==> config.mk <==
export PLATFORM = asap7
export DESIGN_NAME = rf_access_arbiter
export DESIGN_NICKNAME = d
export VERILOG_FILES = /design/src/rtl/rf_arb_pkg.sv /design/src/rtl/rf_access_arbiter_rr_arbiter.sv /design/src/rtl/rf_access_arbiter.sv
export SDC_FILE = /design/constraint.sdc
export NUM_CORES = 1
export LEC_CHECK = 0
export ABC_AREA = 0
export BUFFER_PORTS_ARGS = -buffer_cell BUFx2_ASAP7_75t_R
export CORE_MARGIN = 1.2
export CORE_UTILIZATION = 38
export CORNER = TC
export CTS_BUF_LIST = BUFx16f_ASAP7_75t_R
export CTS_CLUSTER_DIAMETER = 25
export DETAILED_ROUTE_END_ITERATION = 10
export PLACE_DENSITY = 0.66
export SYNTH_ARGS = -nofsm -noshare
export SYNTH_HDL_FRONTEND = slang
export SYNTH_HIERARCHICAL = 1
export SYNTH_MINIMUM_KEEP_SIZE = 0
export SYNTH_SLANG_ARGS = --single-unit
==> constraint.sdc <==
# times in ps, capacitances in fF
create_clock -name clk_hmc -period 290 [get_ports clk_hmc]
set_input_delay 29 -clock clk_hmc [delete_from_list [all_inputs] [get_ports clk_hmc]]
set_output_delay 29 -clock clk_hmc [all_outputs]
set_load 0.5 [all_outputs]
==> src/rtl/rf_arb_pkg.sv <==
// Purpose : shared types, default widths and round-robin helper for rf_access_arbiter.
// Latency : n/a (package).
// Backpr. : n/a (package).
package rf_arb_pkg;

    typedef enum logic [1:0] {
        IDLE  = 2'd0,
        ISSUE = 2'd1,
        WAIT  = 2'd2,
        RESP  = 2'd3
    } state_t;

    localparam int RF_AWIDTH = 4;
    localparam int RF_RWIDTH = 64;
    localparam int RF_WWIDTH = 64;

    // Requester count is capped at 8, so indices and the pointer fit in 3 bits.
    localparam int MAX_REQ = 8;
    localparam int PTR_W   = 3;

    // First set bit of valid searching from ptr+1 upward, wrapping at num.
    // Returns 0 when nothing is valid; callers qualify with |valid.
    function automatic logic [PTR_W-1:0] rr_pick(input logic [MAX_REQ-1:0] valid,
                                                 input logic [PTR_W-1:0]   ptr,
                                                 input int unsigned        num);
        logic [PTR_W-1:0] win;
        logic             found;
        int unsigned      idx;
        win   = '0;
        found = 1'b0;
        for (int unsigned k = 1; k <= MAX_REQ; k++) begin
            if (k <= num) begin
                idx = (32'(ptr) + k) % num;
                if (!found && valid[idx[PTR_W-1:0]]) begin
                    win   = idx[PTR_W-1:0];
                    found = 1'b1;
                end
            end
        end
        return win;
    endfunction

endpackage

==> src/rtl/rf_access_arbiter_rr_arbiter.sv <==
// Purpose : combinational round-robin winner and one-hot grant.
// Latency : 0 cycles (pure combinational).
// Backpr. : none; the parent owns the pointer and advances it only on accept.
// Ports   : i_valid (requests), i_ptr (last winner) -> o_winner, o_grant (one-hot or 0), o_any.
module rr_arbiter
    import rf_arb_pkg::*;
#(
    parameter int NUM_REQ = 2
) (
    input  logic [NUM_REQ-1:0] i_valid,
    input  logic [PTR_W-1:0]   i_ptr,
    output logic [PTR_W-1:0]   o_winner,
    output logic [NUM_REQ-1:0] o_grant,
    output logic               o_any
);

    logic [MAX_REQ-1:0] w_valid8;

    always_comb begin
        w_valid8                = '0;
        w_valid8[NUM_REQ-1:0]   = i_valid;
    end

    assign o_any    = |i_valid;
    assign o_winner = rr_pick(w_valid8, i_ptr, NUM_REQ);
    assign o_grant  = o_any ? (NUM_REQ'(1) << o_winner) : '0;

endmodule

==> src/rtl/rf_access_arbiter.sv <==
// Purpose : shares one openHMC register-file port between NUM_REQ requesters, one access at a time.
// Latency : accept T, RF strobe T+1, response one cycle after the cycle carrying rf_access_complete.
// Backpr. : req_ready only in IDLE; responses are single-cycle pulses with no back-pressure.
// Ports   : req_* (per-requester request side), rsp_* (response side), rf_* (controller RF port).
module rf_access_arbiter
    import rf_arb_pkg::*;
#(
    parameter int NUM_REQ       = 2,
    parameter int HMC_RF_AWIDTH = RF_AWIDTH,
    parameter int HMC_RF_RWIDTH = RF_RWIDTH,
    parameter int HMC_RF_WWIDTH = RF_WWIDTH,
    parameter int TIMEOUT_LOG   = 8
) (
    input  logic                             clk_hmc,
    input  logic                             res_hmc,
    input  logic [NUM_REQ-1:0]               req_valid,
    output logic [NUM_REQ-1:0]               req_ready,
    input  logic [NUM_REQ-1:0]               req_write,
    input  logic [NUM_REQ*HMC_RF_AWIDTH-1:0] req_addr,
    input  logic [NUM_REQ*HMC_RF_WWIDTH-1:0] req_wdata,
    output logic [NUM_REQ-1:0]               rsp_valid,
    output logic [HMC_RF_RWIDTH-1:0]         rsp_rdata,
    output logic                             rsp_invalid,
    output logic                             rsp_timeout,
    output logic [HMC_RF_AWIDTH-1:0]         rf_address,
    output logic                             rf_read_en,
    output logic                             rf_write_en,
    output logic [HMC_RF_WWIDTH-1:0]         rf_write_data,
    input  logic [HMC_RF_RWIDTH-1:0]         rf_read_data,
    input  logic                             rf_invalid_address,
    input  logic                             rf_access_complete
);

    state_t                     r_state;
    state_t                     w_next;
    logic [PTR_W-1:0]           r_ptr;
    logic [PTR_W-1:0]           r_id;
    logic                       r_write;
    logic [HMC_RF_AWIDTH-1:0]   r_addr;
    logic [HMC_RF_WWIDTH-1:0]   r_wdata;
    logic [TIMEOUT_LOG-1:0]     r_cnt;
    logic [HMC_RF_RWIDTH-1:0]   r_rdata;
    logic                       r_invalid;
    logic                       r_timeout;

    logic [PTR_W-1:0]           w_winner;
    logic [NUM_REQ-1:0]         w_grant;
    logic                       w_any;
    logic                       w_accept;
    logic                       w_expired;

    rr_arbiter #(.NUM_REQ(NUM_REQ)) u_rr (
        .i_valid  (req_valid),
        .i_ptr    (r_ptr),
        .o_winner (w_winner),
        .o_grant  (w_grant),
        .o_any    (w_any)
    );

    // The grant only ever names a valid requester, so any valid in IDLE is an accept.
    assign w_accept  = (r_state == IDLE) && w_any;
    assign w_expired = (r_cnt == {TIMEOUT_LOG{1'b1}});

    always_comb begin
        w_next = r_state;
        case (r_state)
            IDLE:    if (w_accept) w_next = ISSUE;
            ISSUE:   w_next = WAIT;
            WAIT:    if (rf_access_complete || w_expired) w_next = RESP;
            RESP:    w_next = IDLE;
            default: w_next = IDLE;
        endcase
    end

    always_ff @(posedge clk_hmc) begin
        if (res_hmc) begin
            r_state   <= IDLE;
            r_ptr     <= PTR_W'(NUM_REQ - 1);
            r_id      <= '0;
            r_write   <= 1'b0;
            r_addr    <= '0;
            r_wdata   <= '0;
            r_cnt     <= '0;
            r_rdata   <= '0;
            r_invalid <= 1'b0;
            r_timeout <= 1'b0;
        end else begin
            r_state <= w_next;
            case (r_state)
                IDLE: begin
                    if (w_accept) begin
                        r_id    <= w_winner;
                        r_ptr   <= w_winner;
                        r_write <= req_write[w_winner];
                        r_addr  <= req_addr[int'(w_winner)*HMC_RF_AWIDTH +: HMC_RF_AWIDTH];
                        r_wdata <= req_wdata[int'(w_winner)*HMC_RF_WWIDTH +: HMC_RF_WWIDTH];
                    end
                end
                ISSUE: r_cnt <= '0;
                WAIT: begin
                    r_cnt <= r_cnt + 1'b1;
                    // Completion takes precedence over an expiry in the same cycle.
                    if (rf_access_complete) begin
                        r_rdata   <= rf_read_data;
                        r_invalid <= rf_invalid_address;
                        r_timeout <= 1'b0;
                    end else if (w_expired) begin
                        r_rdata   <= '0;
                        r_invalid <= 1'b0;
                        r_timeout <= 1'b1;
                    end
                end
                default: ;
            endcase
        end
    end

    assign req_ready     = (r_state == IDLE) ? w_grant : '0;
    assign rf_address    = r_addr;
    assign rf_write_data = r_wdata;
    assign rf_read_en    = (r_state == ISSUE) && !r_write;
    assign rf_write_en   = (r_state == ISSUE) &&  r_write;
    assign rsp_valid     = (r_state == RESP) ? (NUM_REQ'(1) << r_id) : '0;
    assign rsp_rdata     = r_rdata;
    assign rsp_invalid   = r_invalid;
    assign rsp_timeout   = r_timeout;

endmodule

==> flow_metrics.py, run 1 <==
metrics = {
    "global_routing": {
        "grt_use_total_pct": 9.053,
        "grt_max_degree": 143,
        "grt_pass1_wl_um": 4218,
        "first_global_vias": 8155,
        "grt-ovfl-total": 0,
    },
    "floorplanning": {
        "fp.dieH_um": 18.82,
        "io_pins": 348,
        "fp-row-count": 60,
        "core-area_sq_um": 265.1,
        "die_w_um": 18.82,
        "die_area_sq_um": 354.0,
        "start_util_pct": 38.63,
    },
    "sta": {
        "report.final.hold_viol_count": 0,
        "maxSlewViolCount": 0,
        "finClkSkew_ps": 6.936,
        "fin_crit_sh_pct": 93.20,
        "relSlewSlack_pct": 36.29,
        "tns_ps": 0,
        "clock.fmax_ghz": 3.700,
        "worst_pin_slew_ps": 203.9,
        "rsz0062_at_grt": "false",
        "fin_crit_ps": 270.3,
        "setup_viol": 0,
    },
    "routing": {
        "dr_total_vias": 8588,
        "ant_nets": 0,
        "vias_per_cell": 6.223,
        "wl_per_cell_um": 1.984,
        "dr.pass1.iters": 4,
        "dr.first_iter.drc_count": 226,
        "drc": 0,
        "routed_wl_um": 2738,
    },
    "power_and_ir_drop": {
        "ir_drop_uv": 7527,
        "p_clk_share_pct": 46.1,
        "p_leak_nw": 137.8,
        "switching_share_pct": 26.21,
        "seqPwrFrac_pct": 36.4,
        "comb_power_share_pct": 17.5,
        "p_sw_w": 0.0004816,
        "power_density_nw_per_um2": 12790,
        "power.internal_w": 0.001356,
    },
    "final_layout": {
        "syn_to_final_growth_pct": 40.34,
        "nNetsFinal": 1456,
        "antenna_cells": 0,
        "nFillCells": 1367,
        "fin_cells": 1380,
        "drive_above_1_share_pct": 51.35,
    },
    "worst_setup_path": {
        "crit_top_cell": "BUFx3",
        "startpoint_type": "register",
        "max_stage_delay_ps": 67,
        "crit_arrival_ps": 322,
        "crit_family": "buffers and inverters",
        "critPathRequiredTime_ps": 341,
        "setup.worst_path.class": "register to register",
        "crit_chain": "BUFx3 > AND3x1 > BUFx6f > BUFx3 > OAI22x1 > AND2x2",
        "slowest_stage": "DFFHQNx1",
        "critPathMaxFanout": 12,
        "path_buf_inv": 3,
        "critPathCaptureType": "register",
    },
    "yosys": {
        "synth.area.top_cells": "DFFHQNx1 (42%), OAI22x1 (9.7%), INVx1 (9.4%)",
        "ys_top_cells_by_count": "INVx1 (219), DFFHQNx1 (149), OA21x2 (76)",
        "async_reset_ff_share_pct": 0,
        "syn_area_sq_um": 102.4,
        "synth.most_common_cell": "INVx1",
        "postSynthCellCount": 844,
        "ys_types": 29,
        "synth_top_area_share_pct": 42.43,
        "synth_top_area_cell": "DFFHQNx1",
        "ys_warn_count": 33,
        "synth_seq_cells": 149,
        "avgSynthCellArea_sq_um": 0.1213,
        "synthFlopType": "DFFHQNx1",
        "seq_area_frac_synth_pct": 42.43,
    },
    "clock_network": {
        "clock-sinks": 149,
        "cts-buffers-inserted": 17,
        "clk_pin_slew_ps": 14,
        "clock-root-buffer": "BUFx16f",
        "cts_resized": 0,
        "cts_tree": "done",
        "worstSkewPairLatency_ps": 60,
        "cts_buffer_depth": 2,
        "htree_num_levels": 4,
    },
    "place": {
        "hpwl_um": 2050,
        "dp_cells": 1282,
        "gp_congestion": 0.5385,
        "port_buffers": 347,
    },
    "status": {
        "status": "finished clean",
    },
    "worst_hold_path": {
        "hp-class": "primary input to register",
    },
    "flow_run": {
        "drv_cap": 0,
    },
}
==> cell type report <==
type                       instances  area, sq um  share of cell area, %
timing repair buffer             451        34.25                  23.83
multi-input combinational        407        43.84                  30.51
tap                              120        3.499                  2.435
clock buffer                      22        7.057                  4.911
sequential                       149        43.45                  30.24
inverter                         220        9.667                  6.727
clock inverter                     9        1.852                  1.289
tie                                2      0.08748                0.06088
==> logic make-up after synthesis <==
group / count (synthesis) / share of synthesized area [%]
AO/OA/AOI/OAI: 228 / 27.17
XOR/XNOR: 1 / 0.1566
buffers and inverters: 287 / 14.71
flip-flops: 149 / 42.43
other: 1 / 0.04272
AND/OR/NAND/NOR: 178 / 15.49
==> registers in the layout, indices dropped and copies added (netlist names) <==
| register | cells |
|---|---|
| rsp_timeout | 1 |
| r_write | 1 |
| r_cnt | 8 |
| r_ptr | 3 |
| r_id | 1 |
| rf_write_data | 64 |
| rsp_rdata | 64 |
| rf_address | 4 |
| r_state | 2 |
| rsp_invalid | 1 |
==> through the flow <==
| step | cell area [sq um] | setup slack, ps | utilization (%) | hold WS, ps | power [W] |
|---|---|---|---|---|---|
| after floorplan | 102.4 | 18.69 | - | 39.41 | 0.0008904 |
| after global placement | 129.9 | 25.53 | 49.00 | 56.03 | 0.0009908 |
| after detailed placement | 129.9 | 21.69 | 49.00 | 56.25 | 0.0009921 |
| after CTS | 143.7 | 22.06 | 54.21 | 6.535 | 0.001848 |
| after global routing | 143.7 | 8.900 | 54.21 | 7.863 | 0.001884 |
| final | 143.7 | 19.73 | 54.21 | 7.695 | 0.001838 |
==> tightest hold or removal path, cell delays in order <==
cell and delay, ps:
BUFx2 15, BUFx2 17, AO32x1 21
==> path summary, 6_finish.rpt <==
check / startpoint / endpoint / slack [ps] / cells past startpoint
worst max-delay path: r_state[0] / rf_write_data[43] / 20 / 6
worst max register to register: r_state[0] / rf_write_data[43] / 20 / 6
worst min register to register: rsp_timeout / rsp_timeout / 60 / 1
worst min-delay path: rf_read_data[34] / rsp_rdata[34] / 8 / 3
==> power groups by stage <==
stage	Sequential [W]	Combinational, W	Clock [W]
2_1_floorplan	0.000683	0.000207	0
3_3_place_gp	0.000685	0.000306	0
3_5_place_dp	0.000685	0.000307	0
4_1_cts	0.000669	0.000324	0.000855
5_1_grt	0.000669	0.000339	0.000876
6_report	0.000668	0.000322	0.000847
==> layer usage <==
layer	global-route usage, %	up-vias	wire length (um)	part of all wire (%)
M1	-	3535	-	-
M2	20.00	4328	1055	39
M3	15.55	596	1118	41
M4	6.450	129	450	16
M5	2.921	0	113	4.1
M6	0	0	0	0
M7	0	-	0	0
==> cell usage in the layout, fill, tap and decap left out, types with 2 or more instances in the layout <==
cell type,instances
AOI21x1,4
BUFx6f,14
AND2x2,73
AO32x1,65
OR2x2,4
OR5x1,3
AO21x1,2
OA21x2,76
CKINVDCx5p33,3
DFFHQNx1,149
INVx1,218
AND5x1,2
TIELOx1,2
INVx6,2
NOR2x1,5
INVx2,2
OA31x2,2
AND3x1,9
OR3x1,5
BUFx3,24
OA211x2,6
OAI22x1,68
NAND2x1,72
AOI211x1,3
AND4x1,3
BUFx2,413
BUFx16f,22
==> what timing repair did <==
action,4_1_cts,5_1_grt
endpoints found under the hold margin,69,0
hold buffers,66,0
endpoints found under the setup margin,1,0
setup buffers,1,0
Power figures use the tool's default switching activity.
==> inputs of run 2 (changes only) <==
--- a/config.mk
+++ b/config.mk
@@ -8,12 +8,12 @@
 export ABC_AREA = 0
 export BUFFER_PORTS_ARGS = -buffer_cell BUFx2_ASAP7_75t_R
 export CORE_MARGIN = 1.2
-export CORE_UTILIZATION = 38
+export CORE_UTILIZATION = 50
 export CORNER = TC
 export CTS_BUF_LIST = BUFx16f_ASAP7_75t_R
 export CTS_CLUSTER_DIAMETER = 25
 export DETAILED_ROUTE_END_ITERATION = 10
-export PLACE_DENSITY = 0.66
+export PLACE_DENSITY_LB_ADDON = 0.05
 export SYNTH_ARGS = -nofsm -noshare
 export SYNTH_HDL_FRONTEND = slang
 export SYNTH_HIERARCHICAL = 1
==> run 2 against run 1 <==
The run now ends with setup timing unresolved. Total power shrank 5.6%. Setup slack worse by 30 ps. Final cell count decreased by 2.0%. Final area decreased by 1.9%. Non-clock buffer count down 13. First-iteration DRC count shrank 0.88%. Clock-buffer cell count decreased by 4. Sequential power hardly changed. Worst hold slack improved by 2.2 ps. Global-route usage grew 1.5 points. Clock skew decreased by 1.3 ps. Largest cell class unchanged.
==> flow_metrics.py, run 2 (synthesis gave the netlist of run 1 again) <==
metrics = {
    "global_routing": {
        "grt_use_total_pct": 10.60,
        "first_global_vias": 8046,
        "grt_pass1_wl_um": 3870,
        "grt-ovfl-total": 0,
        "grt_max_degree": 143,
    },
    "floorplanning": {
        "die_area_sq_um": 279.2,
        "io_pins": 348,
        "start_util_pct": 51.16,
        "fp.dieH_um": 16.71,
        "die_w_um": 16.71,
        "core-area_sq_um": 200.2,
        "fp-row-count": 52,
    },
    "clock_network": {
        "htree_num_levels": 4,
        "cts_tree": "done",
        "clock-sinks": 149,
        "cts-buffers-inserted": 17,
        "clock-root-buffer": "BUFx16f",
        "clk_pin_slew_ps": 13,
        "worstSkewPairLatency_ps": 59,
        "cts_buffer_depth": 2,
    },
    "sta": {
        "report.final.hold_viol_count": 0,
        "final.setup.worst_slack_ps": -9.788,
        "maxSlewViolCount": 0,
        "fin_crit_ps": 299.8,
        "clock.fmax_ghz": 3.336,
        "finClkSkew_ps": 5.613,
        "setup_viol": 32,
        "worst_pin_slew_ps": 181.2,
        "fin_crit_sh_pct": 103.4,
        "rsz0062_at_grt": "false",
        "relSlewSlack_pct": 43.38,
    },
    "final_layout": {
        "nNetsFinal": 1443,
        "layout_commonest_cell": "BUFx2",
        "fin_area_sq_um": 141.0,
        "fin_util_pct": 70.43,
        "most-common-layout-cells": "BUFx2 (413), INVx1 (217), DFFHQNx1 (149)",
        "syn_to_final_growth_pct": 37.66,
        "antenna_cells": 0,
        "drive_above_1_share_pct": 50.96,
    },
    "worst_setup_path": {
        "path_buf_inv": 1,
        "reg2reg_slack_ps": -10,
        "max_stage_delay_ps": 62,
        "crit_arrival_ps": 351,
        "startpoint_type": "register",
        "critPathCaptureType": "register",
        "crit_chain": "OR3x1 > OR5x1 > OA31x2 > BUFx6f > AO32x1",
        "critPathMaxFanout": 65,
        "slowest_stage": "DFFHQNx1",
        "critPathRequiredTime_ps": 341,
        "setup.worst_path.class": "register to register",
        "crit_family": "simple AND/OR/NAND/NOR gates",
    },
    "place": {
        "dpl_cell_area_sq_um": 128.3,
        "hpwl_um": 1841,
        "port_buffers": 347,
        "gp_congestion": 0.5274,
    },
    "power_and_ir_drop": {
        "ir_drop_uv": 5090,
        "power_density_nw_per_um2": 12310,
        "p_leak_nw": 134.3,
        "fin_total_pwr_w": 0.001735,
    },
    "routing": {
        "ant_nets": 0,
        "wl_per_cell_um": 1.844,
        "dr_total_vias": 8473,
        "dr.pass1.iters": 4,
        "routed_wl_um": 2493,
        "drc": 0,
        "dr.first_iter.drc_count": 224,
        "vias_per_cell": 6.267,
    },
    "worst_hold_path": {
        "hp-class": "primary input to register",
    },
    "status": {
        "status": "finished with violations",
        "violations": "setup timing",
    },
    "flow_run": {
        "drv_cap": 0,
    },
}
## run 2: area by class of cell
cell class              instances  area (sq um)
clock buffers                  18         5.774
clock inverters                14         2.041
fillers                      1116         59.19
inverters                     220         9.681
multi-input cells             407         43.84
flip-flops and latches        149         43.45
well taps                     104         3.033
tie cells                       2       0.08748
repair buffers                438         33.05
## run 2: final timing paths
kind	startpoint	endpoint	cells after the start
worst max register to register	r_cnt[1]	rsp_rdata[6]	5
worst max-delay path	r_cnt[1]	rsp_rdata[6]	5
worst min register to register	rsp_timeout	rsp_timeout	1
worst min-delay path	rf_read_data[43]	rsp_rdata[43]	3
## run 2: worst reg2reg max path, stage delays in order, from the launching register on
cell	delay [ps]
DFFHQNx1	62
OR3x1	38
OR5x1	53
OA31x2	28
BUFx6f	26
AO32x1	85
## run 2: report_power, final
part           total [W]  switching [W]  internal, W
registers       0.000668      0.0000140     0.000654
clock network   0.000754       0.000302     0.000452
logic           0.000313       0.000154     0.000159
total            0.00173       0.000470      0.00127
## run 2: per-stage QoR
step	instances	setup slack, ps	hold slack (ps)	TNS (ps)
after global routing	1352	0.4605	7.280	0
after CTS	1352	6.159	4.331	0
after detailed placement	1254	17.37	56.22	0
after global placement	1254	19.06	55.96	0
final	1352	-9.788	9.918	-206.1
after floorplan	845	18.69	39.41	0
## run 2: what timing repair did
| action | in CTS | in global routing |
|---|---|---|
| hold buffers | 66 | 0 |
| endpoints found under the setup margin | 0 | 49 |
| hold endpoints to repair | 70 | 0 |
| resized for setup | 0 | 1 |
| setup buffers | 0 | 0 |
## run 2: metal layers
layer | track usage, % | wire [um]
M4 | 6.373 | 378
M2 | 22.71 | 877
M7 | 0 | 0
M6 | 0 | 0
M3 | 18.95 | 1071
M5 | 4.459 | 166
==> inputs of run 3 (changes only) <==
--- a/config.mk
+++ b/config.mk
@@ -10,10 +10,11 @@
 export CORE_MARGIN = 1.2
 export CORE_UTILIZATION = 50
 export CORNER = TC
-export CTS_BUF_LIST = BUFx16f_ASAP7_75t_R
+export CTS_BUF_LIST = BUFx8_ASAP7_75t_R
 export CTS_CLUSTER_DIAMETER = 25
 export DETAILED_ROUTE_END_ITERATION = 10
 export PLACE_DENSITY_LB_ADDON = 0.05
+export SKIP_LAST_GASP = 1
 export SYNTH_ARGS = -nofsm -noshare
 export SYNTH_HDL_FRONTEND = slang
 export SYNTH_HIERARCHICAL = 1
==> run 3 against run 2 <==
The run now ends clean. Flip-flop and latch count stayed put. First-iteration DRC count is 22% higher. Critical path depth stayed put. Setup slack better by 18 ps.
==> flow_metrics.py, run 3 (synthesis gave the netlist of run 1 again) <==
metrics = {
    "worst_setup_path": {
        "crit_end": "rsp_rdata[44]",
        "slowest_stage": "DFFHQNx1",
        "crit_start": "r_cnt[2]",
        "cp_num_cells": 5,
        "critPathMaxFanout": 65,
        "critPathRequiredTime_ps": 347,
        "reg2reg_to": "rsp_rdata[44]",
        "crit_arrival_ps": 338,
        "critPathCaptureType": "register",
        "crit_family": "simple AND/OR/NAND/NOR gates",
        "startpoint_type": "register",
        "max_stage_delay_ps": 58,
        "setup.worst_path.class": "register to register",
        "timing.rr.start": "r_cnt[2]",
        "crit_chain": "OR3x1 > OR5x1 > OA31x2 > BUFx6f > AO32x1",
        "reg2reg_slack_ps": 8,
        "reg2regPathDepth": 5,
        "path_buf_inv": 1,
    },
    "floorplanning": {
        "start_util_pct": 51.16,
        "core-area_sq_um": 200.2,
        "fp-row-count": 52,
        "die_area_sq_um": 279.2,
        "die_w_um": 16.71,
        "fp.dieH_um": 16.71,
        "io_pins": 348,
    },
    "power_and_ir_drop": {
        "ir_drop_uv": 4199,
        "power_density_nw_per_um2": 10650,
        "p_sw_w": 0.0004291,
        "comb_power_share_pct": 21.3,
        "power.internal_w": 0.001048,
        "seqPwrFrac_pct": 44.8,
        "p_leak_nw": 130.1,
        "switching_share_pct": 29.05,
        "p_clk_share_pct": 33.9,
    },
    "routing": {
        "vias_per_cell": 6.261,
        "dr_total_vias": 8490,
        "routed-wl-m4_um": 360,
        "routed_wl_um": 2490,
        "m3WireLength_um": 1068,
        "dr.pass1.iters": 4,
        "dr.first_iter.drc_count": 274,
        "drt-m2-wl_um": 897,
        "ant_nets": 0,
        "drc": 0,
        "wl_per_cell_um": 1.836,
    },
    "final_layout": {
        "most-common-layout-cells": "BUFx2 (413), INVx1 (217), DFFHQNx1 (149)",
        "layout_commonest_cell": "BUFx2",
        "nNetsFinal": 1447,
        "drive_above_1_share_pct": 51.12,
        "syn_to_final_growth_pct": 35.47,
        "antenna_cells": 0,
    },
    "sta": {
        "fin_crit_sh_pct": 97.12,
        "tns_ps": 0,
        "finClkSkew_ps": 3.798,
        "final.setup.worst_slack_ps": 8.354,
        "worst_pin_slew_ps": 205.9,
        "relSlewSlack_pct": 35.65,
        "fin_crit_ps": 281.6,
        "rsz0062_at_grt": "false",
        "maxSlewViolCount": 0,
        "report.final.hold_viol_count": 0,
        "clock.fmax_ghz": 3.551,
        "setup_viol": 0,
    },
    "worst_hold_path": {
        "hp-class": "primary input to register",
        "holdPathStages": 3,
    },
    "clock_network": {
        "cts_buffer_depth": 2,
        "htree_num_levels": 4,
        "clk_pin_slew_ps": 19,
        "worstSkewPairLatency_ps": 62,
        "clock-root-buffer": "BUFx8",
        "cts_tree": "done",
        "cts-buffers-inserted": 17,
        "clock-sinks": 149,
    },
    "flow_run": {
        "drv_cap": 0,
    },
    "place": {
        "place_ws_ps": 17.37,
        "hpwl_um": 1841,
        "port_buffers": 347,
        "gp_congestion": 0.5274,
    },
    "global_routing": {
        "grt_use_total_pct": 10.58,
        "grt_pass1_wl_um": 3850,
        "grt-ovfl-total": 0,
        "first_global_vias": 8028,
        "grt_max_degree": 143,
    },
    "status": {
        "status": "finished clean",
    },
}
## run 3: cell types whose count changed in the layout (fill, tap and decap cells not counted), sizes merged
cell and change:
BUF +4
## run 3: area by class of cell
cell class,count,area (sq um)
sequential,149,43.45
clock buffer,18,3.149
tap,104,3.033
fill,1135,61.44
timing repair buffer,442,33.40
multi-input combinational,407,43.84
clock inverter,14,2.070
inverter,220,9.681
tie,2,0.08748
## run 3: timing repair
item / in CTS / in global routing
setup buffers: 0 / 4
endpoints found under the setup margin: 0 / 39
hold buffers: 66 / 0
gates resized for setup: 0 / 1
hold endpoints to repair: 70 / 0
## run 3: worst min path at each step
stage / end / start
after floorplan: rsp_rdata[13] / rf_read_data[13]
after global placement: rsp_rdata[44] / rf_read_data[44]
after detailed placement: rsp_rdata[60] / rf_read_data[60]
after CTS: rsp_rdata[10] / rf_read_data[10]
after global routing: rsp_rdata[13] / rf_read_data[13]
final: rsp_rdata[43] / rf_read_data[43]
## run 3: per-layer routing
metal,part of all wire (%),global-route usage (%),up-vias
M7,0,0,-
M6,0,0,0
M5,6.6,4.502,0
M4,14,6.178,187
M3,43,18.87,590
M2,36,22.83,4195
M1,-,-,3518
## run 3: per-stage QoR
stage	hold slack, ps	cell area, sq um	total power [W]	std cells	utilization (%)
6_report	4.811	138.7	0.001477	1356	69.30
5_1_grt	0.2776	138.7	0.001521	1356	69.30
4_1_cts	2.308	138.4	0.001484	1352	69.12
3_5_place_dp	56.22	128.3	0.0009832	1254	64.11
3_3_place_gp	55.96	128.3	0.0009823	1254	64.11
2_1_floorplan	39.41	102.4	0.0008904	845	-
## run 3: worst register-to-register path: cells and delay by family, from the launching register on
family | cells | stage delay, ps
compound gates | 2 | 97
buf+inv | 1 | 32
flops | 1 | 58
simple gates | 2 | 89
## run 3: power groups by stage
stage                     Combinational [W]  Clock (W)  Sequential, W
final                              0.000315   0.000500       0.000662
after global routing               0.000332   0.000528       0.000662
after CTS                          0.000315   0.000506       0.000662
after detailed placement           0.000299          0       0.000684
after global placement             0.000298          0       0.000684
after floorplan                    0.000207          0       0.000683
